===== config.mk =====
export PLATFORM = ihp-sg13g2
export DESIGN_NAME = store_buffer
export DESIGN_NICKNAME = d
export VERILOG_FILES = /design/src/rtl/store_buf_pkg.sv /design/src/rtl/sb_match.sv /design/src/rtl/store_buffer.sv
export SDC_FILE = /design/constraint.sdc
export NUM_CORES = 1
export LEC_CHECK = 0
export BUFFER_PORTS_ARGS = -buffer_cell sg13g2_buf_2
export CORE_ASPECT_RATIO = 0.7
export CORE_MARGIN = 25
export CORE_UTILIZATION = 45
export DETAILED_ROUTE_END_ITERATION = 8
export GPL_TIMING_DRIVEN = 0
export PLACE_DENSITY = 0.75
export SYNTH_ARGS = -nofsm -noshare
export SYNTH_HDL_FRONTEND = slang
export SYNTH_HIERARCHICAL = 1
export SYNTH_SLANG_ARGS = --single-unit
export TNS_END_PERCENT = 100

===== constraint.sdc =====
create_clock -name clk -period 1.8 [get_ports clk]
set_input_delay 0 -clock clk [delete_from_list [all_inputs] [get_ports clk]]
set_output_delay 0 -clock clk [all_outputs]
set_load 0.005 [all_outputs]

===== src/rtl/store_buf_pkg.sv =====
// ============================================================================
// store_buf_pkg : shared types and constants for the store_buffer block
// Revision 1.0
// ============================================================================
`default_nettype none

package store_buf_pkg;

  localparam int DEPTH_DEFAULT  = 4;
  localparam int ADDR_W_DEFAULT = 32;
  localparam int DATA_W_DEFAULT = 32;
  localparam int PTR_W          = $clog2(DEPTH_DEFAULT);

  typedef struct packed {
    logic [ADDR_W_DEFAULT-3:0] addr;
    logic [DATA_W_DEFAULT-1:0] data;
  } sb_entry_t;

  function automatic int ptr_width(input int depth);
    return (depth > 1) ? $clog2(depth) : 1;
  endfunction

endpackage

`default_nettype wire


===== src/rtl/sb_match.sv =====
// ============================================================================
// sb_match : word-address comparator, youngest pending entry wins
// Revision 1.0
// ============================================================================
`default_nettype none

module sb_match
  import store_buf_pkg::*;
#(
  parameter int DEPTH  = DEPTH_DEFAULT,
  parameter int ADDR_W = ADDR_W_DEFAULT,
  parameter int DATA_W = DATA_W_DEFAULT,
  parameter int PW     = ptr_width(DEPTH)
) (
  input  logic [ADDR_W-3:0] entry_addr [DEPTH],
  input  logic [DATA_W-1:0] entry_data [DEPTH],
  input  logic [DEPTH-1:0]  valid,
  input  logic [PW-1:0]     tail,
  input  logic [ADDR_W-3:0] ld_word,
  output logic              hit,
  output logic [DATA_W-1:0] data
);

  logic [PW-1:0] idx;

  // Walk from oldest (tail-DEPTH) to youngest (tail-1); later matches override.
  always_comb begin
    hit  = 1'b0;
    data = '0;
    idx  = '0;
    for (int k = DEPTH; k >= 1; k--) begin
      idx = tail - PW'(k);
      if (valid[idx] && (entry_addr[idx] == ld_word)) begin
        hit  = 1'b1;
        data = entry_data[idx];
      end
    end
  end

endmodule

`default_nettype wire


===== src/rtl/store_buffer.sv =====
// ============================================================================
// store_buffer : posted-write FIFO with load forwarding (STORE_BUF_FWD_EN)
// Revision 1.0
// ============================================================================
`default_nettype none

module store_buffer
  import store_buf_pkg::*;
#(
  parameter int DEPTH  = DEPTH_DEFAULT,
  parameter int ADDR_W = ADDR_W_DEFAULT,
  parameter int DATA_W = DATA_W_DEFAULT
) (
  input  logic              clk,
  input  logic              reset,
  input  logic              st_en,
  input  logic [ADDR_W-1:0] st_addr,
  input  logic [DATA_W-1:0] st_data,
  output logic              full,
  input  logic [ADDR_W-1:0] ld_addr,
  output logic              ld_hit,
  output logic [DATA_W-1:0] ld_data,
  output logic              bus_valid,
  output logic [ADDR_W-1:0] bus_addr,
  output logic [DATA_W-1:0] bus_data,
  input  logic              bus_ready,
  output logic              empty,
  output logic              overflow
);

  localparam int PW    = ptr_width(DEPTH);
  localparam int CNT_W = PW + 1;

  logic [ADDR_W-3:0] addr_mem [DEPTH];
  logic [DATA_W-1:0] data_mem [DEPTH];
  logic [PW-1:0]     head;
  logic [PW-1:0]     tail;
  logic [CNT_W-1:0]  count;
  logic              overflow_q;
  logic              push;
  logic              pop;

  assign full      = (count == CNT_W'(DEPTH));
  assign empty     = (count == '0);
  assign bus_valid = !empty;
  assign bus_addr  = {addr_mem[head], 2'b00};
  assign bus_data  = data_mem[head];
  assign overflow  = overflow_q;

  assign pop  = bus_valid && bus_ready;
  // A pop frees the head slot this edge, so a full buffer still takes the store.
  assign push = st_en && (!full || pop);

  always_ff @(posedge clk) begin
    if (!reset) begin
      head       <= '0;
      tail       <= '0;
      count      <= '0;
      overflow_q <= 1'b0;
    end else begin
      if (push) tail <= tail + PW'(1);
      if (pop)  head <= head + PW'(1);
      if (push && !pop)      count <= count + CNT_W'(1);
      else if (pop && !push) count <= count - CNT_W'(1);
      if (st_en && !push) overflow_q <= 1'b1;
    end
  end

  always_ff @(posedge clk) begin
    if (push) begin
      addr_mem[tail] <= st_addr[ADDR_W-1:2];
      data_mem[tail] <= st_data;
    end
  end

`ifdef STORE_BUF_FWD_EN
  logic [DEPTH-1:0] valid;
  logic             unused_bits;

  assign unused_bits = ^{st_addr[1:0], ld_addr[1:0]};

  for (genvar i = 0; i < DEPTH; i++) begin : g_valid
    logic [PW-1:0] offset;
    assign offset   = PW'(i) - head;
    assign valid[i] = ({1'b0, offset} < count);
  end

  sb_match #(
    .DEPTH  (DEPTH),
    .ADDR_W (ADDR_W),
    .DATA_W (DATA_W),
    .PW     (PW)
  ) u_match (
    .entry_addr (addr_mem),
    .entry_data (data_mem),
    .valid      (valid),
    .tail       (tail),
    .ld_word    (ld_addr[ADDR_W-1:2]),
    .hit        (ld_hit),
    .data       (ld_data)
  );
`else
  logic unused_bits;

  assign unused_bits = ^{st_addr[1:0], ld_addr};
  assign ld_hit      = 1'b0;
  assign ld_data     = '0;
`endif

endmodule

`default_nettype wire


Word-level counts from Yosys, hierarchy flattened
Memory sizes are Yosys's and may differ from the RTL's. A register that Yosys moved wholly into a read port is not among the register bits.
Cells that the tools add are included.

word-level totals
  bits in registers = 8
  latch bits = 0
  RAM bits = 248
  bits in read-only memories = 0
  input port bits = 100
  output and inout bits = 101
  logic and storage cells = 31
  memories kept = 2

operators by class
  $add $sub $neg = 4
  $mul = 0
  div/mod/pow operators = 0
  magnitude comparators = 0
  equality and inequality tests = 1
  shifts and indexed selects = 0
  multiplexer cells = 8
  bitwise gates (word level) = 0
  reductions and logical operators = 12

memories
  name      depth  bits a word  rd ports  clocked after Yosys merged registers in  write ports  line                RTL
  data_mem  4      32           1         1                                        1            store_buffer.sv:35  logic [DATA_W-1:0] data_mem [DEPTH];
  addr_mem  4      30           1         1                                        1            store_buffer.sv:34  logic [ADDR_W-3:0] addr_mem [DEPTH];

operators by type and width
  cell                 number
  $mux 2               4
  $mux 3               2
  $logic_and 1x1->1    5
  $add 2x1->2 const B  2
  $logic_not 1->1      4
  $add 3x1->3 const B  1
  $eq 3x3->1 const B   1
  $logic_not 3->1      1
  $sub 3x1->3 const B  1
  $mux 1               2
  $reduce_bool 2->1    1
  $logic_or 1x1->1     1

Depth between registers and ports, before layout
Gate-level depths: netlist (run 1).

  depth after elaboration = 9
  gate-level depth with buffers = 8
  depth with buffers taken out = 6

Worst setup path after synthesis (run 1)
Ideal clock, no wire load.

  path type = flip-flop to flip-flop
  start = reg count[1]
  end = mem addr_mem[0][10] (netlist name)
  setup time = 122 ps
  arrival time = 1079 ps
  data required time = 1678 ps
  path slack = 599 ps
  stages on the path, launching flop included = 9
  buffers on the path = 4
  period minus slack after synthesis = 1201 ps
  cells stage by stage = dfrbpq_1 -> buf_16 -> or2_1 -> buf_4 -> o21ai_1 -> or3_2 -> buf_16 -> buf_16 -> mux2_1

between the ends
  word-level cells in the longest chain between the ends = 7
  elaborated cells between the ends (all ways) = 9
  those cells by class = 1 x eq/ne; 2 x mux; 6 x reduce/logical

ends and longest elaborated chain
  item                            line                RTL
  start, declared                 store_buffer.sv:38  logic [CNT_W-1:0] count;
  start signal, assigned          store_buffer.sv:63  if (push && !pop) count <= count + CNT_W'(1);
  start signal, assigned          store_buffer.sv:64  else if (pop && !push) count <= count - CNT_W'(1);
  $logic_not 3->1                 store_buffer.sv:44  assign empty = (count == '0);
  $logic_not 1->1                 store_buffer.sv:45  assign bus_valid = !empty;
  $logic_and 1x1->1               store_buffer.sv:50  assign pop = bus_valid && bus_ready;
  $logic_or 1x1->1 *              store_buffer.sv:52  assign push = st_en && (!full || pop);
  $logic_and 1x1->1 *             store_buffer.sv:52
  $mux 1 *                        store_buffer.sv:70  if (push) begin
  $mux 1 (implied by the code) *  store_buffer.sv:71  addr_mem[tail] <= st_addr[ADDR_W-1:2];
  end, declared                   store_buffer.sv:34

Mark *: on every way between the ends. The rest lies on a longest branch, timed or not.

==> metrics.yaml, run 1 <==
power_and_ir_drop:
  p_int_uw: 15500
  power.density_nw_per_um2: 659
  clockPowerShare_pct: 29.1
  max-vdd-ir-drop_uv: 7940
  netSwitchingPower_uw: 3130
  swShare_pct: 16.8
  seqPwrFrac_pct: 57.8
  p_comb_share_pct: 13.1
  leakage_uw: 1.45
synth:
  yosys.area.top_type_share_pct: 58.7
  ys_warn_count: 3
  syn_inst: 701
  synthTopCellsByCount: "258 x dfrbpq_1, 248 x mux2_1, 62 x mux4_1"
  synthTopCellsByArea: "dfrbpq_1 59%, mux2_1 21%, mux4_1 11%"
  ys.flop_type: "dfrbpq_1"
  syn_area_per_cell_um2: 30.7
  netlist_area_um2: 21500
  synth_cell_types: 31
  synth_top_area_cell: "dfrbpq_1"
  synth-seq-cells: 258
  post-synth-top-count-cell: "dfrbpq_1"
  ys_seq_area_share_pct: 58.7
routing:
  first_pass_iters: 4
  ant_nets: 0
  vias_per_cell: 5.24
  dr_total_vias: 6672
  wire_per_inst_um: 30.3
  wl_um: 38500
  drc: 0
  drt_iter0_markers: 220
layout:
  multiInputGateArea_um2: 7300
  area_delta_synth_final_pct: 31.1
  diodes: 0
  drive_gt1_share_pct: 18.1
  n_fill_cell: 2209
  regArea_um2: 12600
  layout.nets: 1367
clock_network:
  numCtsBuffers: 42
  h-tree-depth: 3
  postCtsSetupBuffers: 0
  cts_buffer_depth: 3
  cts_sinks: 258
  clkTransAtPathRegs_ps: 30
  clock_latency_ps: 310
  root_buffer: "buf_8"
  cts_tree: "built"
setup_path:
  crit_chain: "buf_2 -> buf_2 -> mux4_1 -> buf_2"
  cp-end-kind: "output pin"
  crit_type: "reg2out"
  crit_path_top_delay_cell: "dfrbpq_1"
  arrival_ps: 1630
  crit_fanout: 8
  required_ps: 1800
  worstSetupStartpointType: "register"
  worst_path_most_repeated_cell: "buf_2"
  cpPeakStageDelay_ps: 410
place:
  dp_hpwl_um: 29000
  place_congestion: 0.517
  io_buffers: 129
global_route:
  antenna_found_initial: 0
  grt_pass1_vias: 7746
  grt_max_degree: 9
  grt_pass1_wl_um: 58500
  grtUsageTotal_pct: 6.99
  overflow: 0
sta:
  hold_viol: 0
  setup_viol: 0
  max_freq_ghz: 0.615
  drv_fanout: 0
  finalHoldWorstSlack_ps: 269
  period_needed_ps: 1630
  worst_pin_slew_ps: 364
  slew_headroom_pct: 85.5
  tns_ps: 0
  rsz0062_at_grt: "false"
  finalCritPeriodShare_pct: 90.4
  fin_skew_ps: 10.9
  slew_viol_final: 0
status:
  status: "finished, final reports clean"
die:
  die_h_um: 233
  n_tap_cell: 0
  io_pins: 201
  core_area_um2: 47300
  dieWidth_um: 312
  rows: 48
  start_util_pct: 45.6
  die-area_um2: 72600
hold_path:
  min_path_type: "in2reg"
flow_run:
  cap_violations: 0
[state kept, by name, summed over array words and instances (netlist names), named ones only]
register	count
overflow	1
count	3
addr_mem	120
tail	2
head	2
data_mem	128
[layout make-up]
cell class	instances	share of cell area, %
Buffer	81	5.50
Clock buffer	50	7.34
Inverter	5	0.0963
Multi-Input combinational cell	354	25.8
Sequential cell	258	44.7
Tie cell	293	7.53
Timing Repair Buffer	232	8.95
[layer usage]
metal / GRT usage [%] / wire, um / share of wire, %
Metal2: 16.4 / 20600 / 54
Metal3: 12.0 / 17800 / 46
Metal4: 0 / 34 / 0.088
Metal5: 0 / 6 / 0.016
[path summary, 6_finish.rpt]
kind,startpoint,endpoint,slack (ps),cells past startpoint
min reg2reg,overflow,overflow,290,2
max,register,bus_data[21],170,4
max reg2reg,count[1],addr_mem[0][26],190,9
min,st_addr[7],addr_mem[2][5],270,3
[layout by cell type, fill, tap and decap left out, types with 2 or more instances in the layout]
cell,count
xor2_1,4
nor2b_1,2
buf_1,73
buf_4,2
buf_16,61
nor2_1,11
dlygate4sd3_1,66
mux2_1,248
tielo,35
nand3_1,2
inv_1,5
nor2_2,2
buf_2,141
a21oi_1,4
o21ai_1,4
tiehi,258
buf_8,20
dfrbpq_1,258
mux4_1,62
nand2_1,3
[timing repair]
item                                   4_1_cts  5_1_grt
pin swaps                                    0        0
hold buffers                                66        0
endpoints found under the hold margin      257        0
setup endpoints to repair                   48       10
gates resized for setup                      6        0
[critical path: cells and delay by family, from the launching register on]
kind / cells / cell delay (ps)
DFF: 1 / 410
muxes: 1 / 310
buffers and inverters: 3 / 590
[cells by family after synthesis]
| family | count (synthesis) | share of synthesized area [%] |
|---|---|---|
| mux | 310 | 31.9 |
| flops | 258 | 58.7 |
| buf+inv | 87 | 7.38 |
| simple gates | 30 | 1.31 |
| compound gates | 9 | 0.396 |
| xor+xnor | 5 | 0.337 |
| other cells | 2 | 0.0674 |
[per-stage QoR]
stage	instance area [um2]	utilization, %	total power [uW]	instances	worst slack [ps]
after floorplan	23700	-	12300	992	599
after global placement	24800	52.5	13100	1121	512
after detailed placement	25100	53.1	13200	1158	172
after CTS	28300	59.7	18700	1274	33.5
after global routing	28200	59.7	19300	1273	6.69
final	28200	59.7	18600	1273	173
[power groups by stage]
| stage | registers, uW | logic [uW] | clock network (uW) |
|---|---|---|---|
| global placement | 10800 | 2300 | 0 |
| CTS | 10800 | 2480 | 5470 |
| detailed placement | 10800 | 2370 | 0 |
| floorplan | 10600 | 1750 | 0 |
| finish | 10800 | 2450 | 5410 |
| global route | 10900 | 2670 | 5680 |
Note: power is estimated with default switching activity, not from simulation.
==> inputs of run 2 (changes only) <==
--- a/config.mk
+++ b/config.mk
@@ -6,12 +6,14 @@
 export NUM_CORES = 1
 export LEC_CHECK = 0
 export BUFFER_PORTS_ARGS = -buffer_cell sg13g2_buf_2
-export CORE_ASPECT_RATIO = 0.7
+export CAP_MARGIN = 20
+export CORE_ASPECT_RATIO = 1.4
 export CORE_MARGIN = 25
 export CORE_UTILIZATION = 45
 export DETAILED_ROUTE_END_ITERATION = 8
 export GPL_TIMING_DRIVEN = 0
 export PLACE_DENSITY = 0.75
+export SETUP_SLACK_MARGIN = 0.02
 export SYNTH_ARGS = -nofsm -noshare
 export SYNTH_HDL_FRONTEND = slang
 export SYNTH_HIERARCHICAL = 1
==> metrics.yaml, run 2 (synthesis gave the netlist of run 1 again) <==
clock_network:
  clkTransAtPathRegs_ps: 30
  numCtsBuffers: 42
  cts_sinks: 258
  cts_tree: "built"
  clock_latency_ps: 310
  postCtsSetupBuffers: 0
  root_buffer: "buf_8"
  h-tree-depth: 3
  cts_buffer_depth: 3
die:
  core_area_um2: 47400
  rows: 68
  die_h_um: 309
  start_util_pct: 45.5
  die-area_um2: 72600
  io_pins: 201
  dieWidth_um: 235
  n_tap_cell: 0
layout:
  largest_register_ffs: 128
  area_delta_synth_final_pct: 31.0
  layout.nets: 1366
  final_cell_mix: "258 x dfrbpq_1, 258 x tiehi, 248 x mux2_1, 141 x buf_2, 73 x buf_1"
  drive_gt1_share_pct: 18.1
  final_cell_area_um2: 28200
  reg_top3: "data_mem x128, addr_mem x120, count x3"
  diodes: 0
  regMostFlops: "data_mem"
  n_fill_cell: 2198
setup_path:
  crit_type: "reg2reg"
  worstSetupStartpointType: "register"
  crit_fanout: 8
  cpPeakStageDelay_ps: 250
  crit_path_top_delay_cell: "buf_1"
  worst_path_most_repeated_cell: "buf_16"
  crit_chain: "buf_16 -> or2_1 -> buf_4 -> o21ai_1 -> or3_2 -> buf_16 -> buf_16 -> buf_1 -> mux2_1"
  required_ps: 1980
  arrival_ps: 1810
  cp-end-kind: "register"
global_route:
  grtUsageTotal_pct: 7.05
  antenna_found_initial: 0
  grt_pass1_wl_um: 58100
  grt_max_degree: 9
  overflow: 0
  grt_pass1_vias: 7861
sta:
  finalCritPeriodShare_pct: 90.6
  hold_viol: 0
  rsz0062_at_grt: "false"
  fin_skew_ps: 8.47
  tns_ps: 0
  max_freq_ghz: 0.613
  slew_viol_final: 0
  setup_viol: 0
  drv_fanout: 0
  worst_pin_slew_ps: 349
  slew_headroom_pct: 86.1
  period_needed_ps: 1630
  finalHoldWorstSlack_ps: 252
power_and_ir_drop:
  power.density_nw_per_um2: 660
  finalPower_uw: 18600
  max-vdd-ir-drop_uv: 9280
  leakage_uw: 1.45
routing:
  vias_per_cell: 5.39
  wire_per_inst_um: 30.3
  ant_nets: 0
  dr_total_vias: 6856
  drc: 0
  drt_iter0_markers: 245
  first_pass_iters: 4
  wl_um: 38500
place:
  placed_area_um2: 25100
  place_congestion: 0.534
  dp_hpwl_um: 28700
  io_buffers: 129
flow_run:
  cap_violations: 0
status:
  status: "finished, final reports clean"
hold_path:
  min_path_type: "in2reg"
==> run 2: changes by cell type in the layout (fill, tap and decap cells not counted) <==
cell           delta
dlygate4sd3_1     -1
==> run 2: per-stage QoR <==
| stage | util (%) | cells | setup slack, ps |
|---|---|---|---|
| floorplan | - | 992 | 599 |
| global placement | 52.4 | 1121 | 456 |
| detailed placement | 53.0 | 1158 | 142 |
| CTS | 59.6 | 1273 | 65.9 |
| global route | 59.6 | 1272 | 40.5 |
| finish | 59.6 | 1272 | 169 |
==> run 2: path summary, 6_finish.rpt <==
| check | startpoint | end | slack, ps | cells after the start |
|---|---|---|---|---|
| setup / recovery | count[1] | addr_mem[0][17] | 170 | 9 |
| setup reg to reg | count[1] | addr_mem[0][17] | 170 | 9 |
| hold reg to reg | overflow | overflow | 290 | 2 |
| hold / removal | reset | tail[1] | 250 | 4 |
==> run 2: what timing repair did <==
action | 4_1_cts | 5_1_grt
hold buffers | 65 | 0
gates resized for setup | 6 | 0
hold endpoints to repair | 258 | 0
pin swaps | 0 | 0
endpoints found under the setup margin | 48 | 7
==> run 2: worst max-delay path: cells and delay by family (launching register included) <==
family | cells | cell delay, ps
flip-flops | 1 | 200
buffers and inverters | 5 | 600
AO/OA/AOI/OAI | 1 | 190
multiplexers | 1 | 230
AND/OR/NAND/NOR | 2 | 280
==> run 2: where the power goes <==
part           internal (uW)  switching [uW]
combinational           1680             787
sequential             10200             606
clock                   3660            1750
total                  15500            3150
==> run 2: per-layer routing <==
metal,vias up,GRT usage [%],routed length [um]
Metal1,3678,-,-
Metal2,3140,18.0,21800
Metal3,38,10.9,16500
Metal4,0,0,237
Metal5,-,0,0
==> run 2: cell type report <==
type,instances,area (um2),area share [%]
buffer,81,1550,5.51
clock buffer,50,2070,7.34
sequential,258,12600,44.8
inverter,5,27.2,0.0964
tie,293,2130,7.53
timing repair buffer,231,2510,8.89
multi-input combinational,354,7300,25.9
==> inputs of run 3 (changes only) <==
--- a/config.mk
+++ b/config.mk
@@ -9,10 +9,10 @@
 export CAP_MARGIN = 20
 export CORE_ASPECT_RATIO = 1.4
 export CORE_MARGIN = 25
-export CORE_UTILIZATION = 45
+export CORE_UTILIZATION = 40
 export DETAILED_ROUTE_END_ITERATION = 8
 export GPL_TIMING_DRIVEN = 0
-export PLACE_DENSITY = 0.75
+export PLACE_DENSITY = 0.69
 export SETUP_SLACK_MARGIN = 0.02
 export SYNTH_ARGS = -nofsm -noshare
 export SYNTH_HDL_FRONTEND = slang
==> metrics.yaml, run 3 (synthesis gave the netlist of run 1 again) <==
routing:
  first_pass_iters: 4
  wl_metal4_um: 295
  ant_nets: 0
  drt_iter0_markers: 177
  metal2_length_um: 21300
  drc: 0
  wl_um: 38600
  wire_per_inst_um: 30.4
  dr_total_vias: 6762
  wl_metal3_um: 17000
  vias_per_cell: 5.32
  top_layer: "Metal4"
flow_run:
  cap_violations: 0
sta:
  drv_fanout: 0
  finalCritPeriodShare_pct: 91.3
  tns_ps: 0
  worst_pin_slew_ps: 320
  hold_viol: 0
  setup_viol: 0
  period_needed_ps: 1640
  setup_ws_ps: 156
  finalHoldWorstSlack_ps: 252
  slew_headroom_pct: 87.3
  rsz0062_at_grt: "false"
  max_freq_ghz: 0.608
  fin_skew_ps: 4.22
  slew_viol_final: 0
place:
  io_buffers: 129
  dp_hpwl_um: 28700
  place_congestion: 0.522
  dp_slack_ps: 116
setup_path:
  required_ps: 1990
  crit_path_top_delay_cell: "buf_1"
  worstSetupStartpointType: "register"
  crit_fanout: 8
  arrival_ps: 1830
  cp-end-kind: "register"
  crit_buf_inv: 5
  crit_chain: "buf_16 -> or2_1 -> buf_4 -> o21ai_1 -> or3_2 -> buf_16 -> buf_16 -> buf_1 -> mux2_1"
  crit_type: "reg2reg"
  crit_family: "buffers and inverters"
  worst_path_most_repeated_cell: "buf_16"
  cpPeakStageDelay_ps: 250
clock_network:
  h-tree-depth: 3
  cts_sinks: 258
  cts_tree: "built"
  clock_latency_ps: 310
  postCtsSetupBuffers: 0
  root_buffer: "buf_8"
  cts_buffer_depth: 3
  clkTransAtPathRegs_ps: 30
  numCtsBuffers: 42
layout:
  regMostFlops: "data_mem"
  area_delta_synth_final_pct: 31.1
  final_cell_mix: "258 x tiehi, 257 x dfrbpq_1, 248 x mux2_1, 141 x buf_2, 73 x buf_1"
  layout.nets: 1366
  layout_commonest_cell: "tiehi"
  reg_top3: "data_mem x128, addr_mem x120, count x3"
  drive_gt1_share_pct: 18.2
  diodes: 0
  largest_register_ffs: 128
power_and_ir_drop:
  power.density_nw_per_um2: 659
  max-vdd-ir-drop_uv: 10800
  leakage_uw: 1.81
die:
  core_area_um2: 53200
  die-area_um2: 79900
  dieWidth_um: 246
  die_h_um: 325
  io_pins: 201
  n_tap_cell: 0
  start_util_pct: 40.5
  rows: 72
global_route:
  grtUsageTotal_pct: 6.34
  grt_pass1_vias: 7841
  overflow: 0
  grt_max_degree: 9
  grt_pass1_wl_um: 58500
  antenna_found_initial: 0
hold_path:
  min_path_type: "in2reg"
status:
  status: "finished, final reports clean"
[run 3: per-layer routing]
layer   track usage (%)  up-vias
Metal1                -     3669
Metal2             15.8     3056
Metal3             10.1       37
Metal4                0        0
Metal5                0        -
[run 3: cell type report]
| class | count | area [um2] |
|---|---|---|
| buffer | 81 | 1550 |
| fill | 2688 | 24900 |
| sequential | 258 | 12600 |
| timing repair buffer | 231 | 2510 |
| tie | 293 | 2130 |
| multi-input combinational | 354 | 7300 |
| clock buffer | 50 | 2070 |
| inverter | 5 | 27.2 |
[run 3: worst reg2reg max path: cells and delay by family, from the launching register on]
kind | cells | stage delay (ps)
AOI/OAI and AO/OA | 1 | 210
buffers and inverters | 5 | 600
DFF | 1 | 200
muxes | 1 | 230
and+or+nand+nor | 2 | 280
[run 3: final timing paths]
check / startpoint / to / slack, ps / cells after the start
max: count[1] / data_mem[0][11] / 160 / 9
min: reset / tail[1] / 250 / 4
max reg2reg: count[1] / data_mem[0][11] / 160 / 9
min reg2reg: overflow / overflow / 290 / 2
[run 3: what timing repair did]
action / 4_1_cts / 5_1_grt
hold buffers: 65 / 0
hold endpoints to repair: 258 / 0
resized for setup: 6 / 1
pin swaps: 0 / 0
setup endpoints to repair: 48 / 28
[run 3: power breakdown]
part | total, uW | switching, uW | internal (uW)
combinational | 2450 | 770 | 1680
sequential | 10800 | 599 | 10200
clock | 5410 | 1750 | 3660
[run 3: metrics by stage]
step                      instances  total power [uW]  util (%)  cell area [um2]
after floorplan                 992             12300         -            23700
after global placement         1121             13100      46.7            24800
after detailed placement       1158             13200      47.2            25100
after CTS                      1273             18800      53.1            28200
after global routing           1272             19300      53.1            28200
final                          1272             18600      53.1            28200
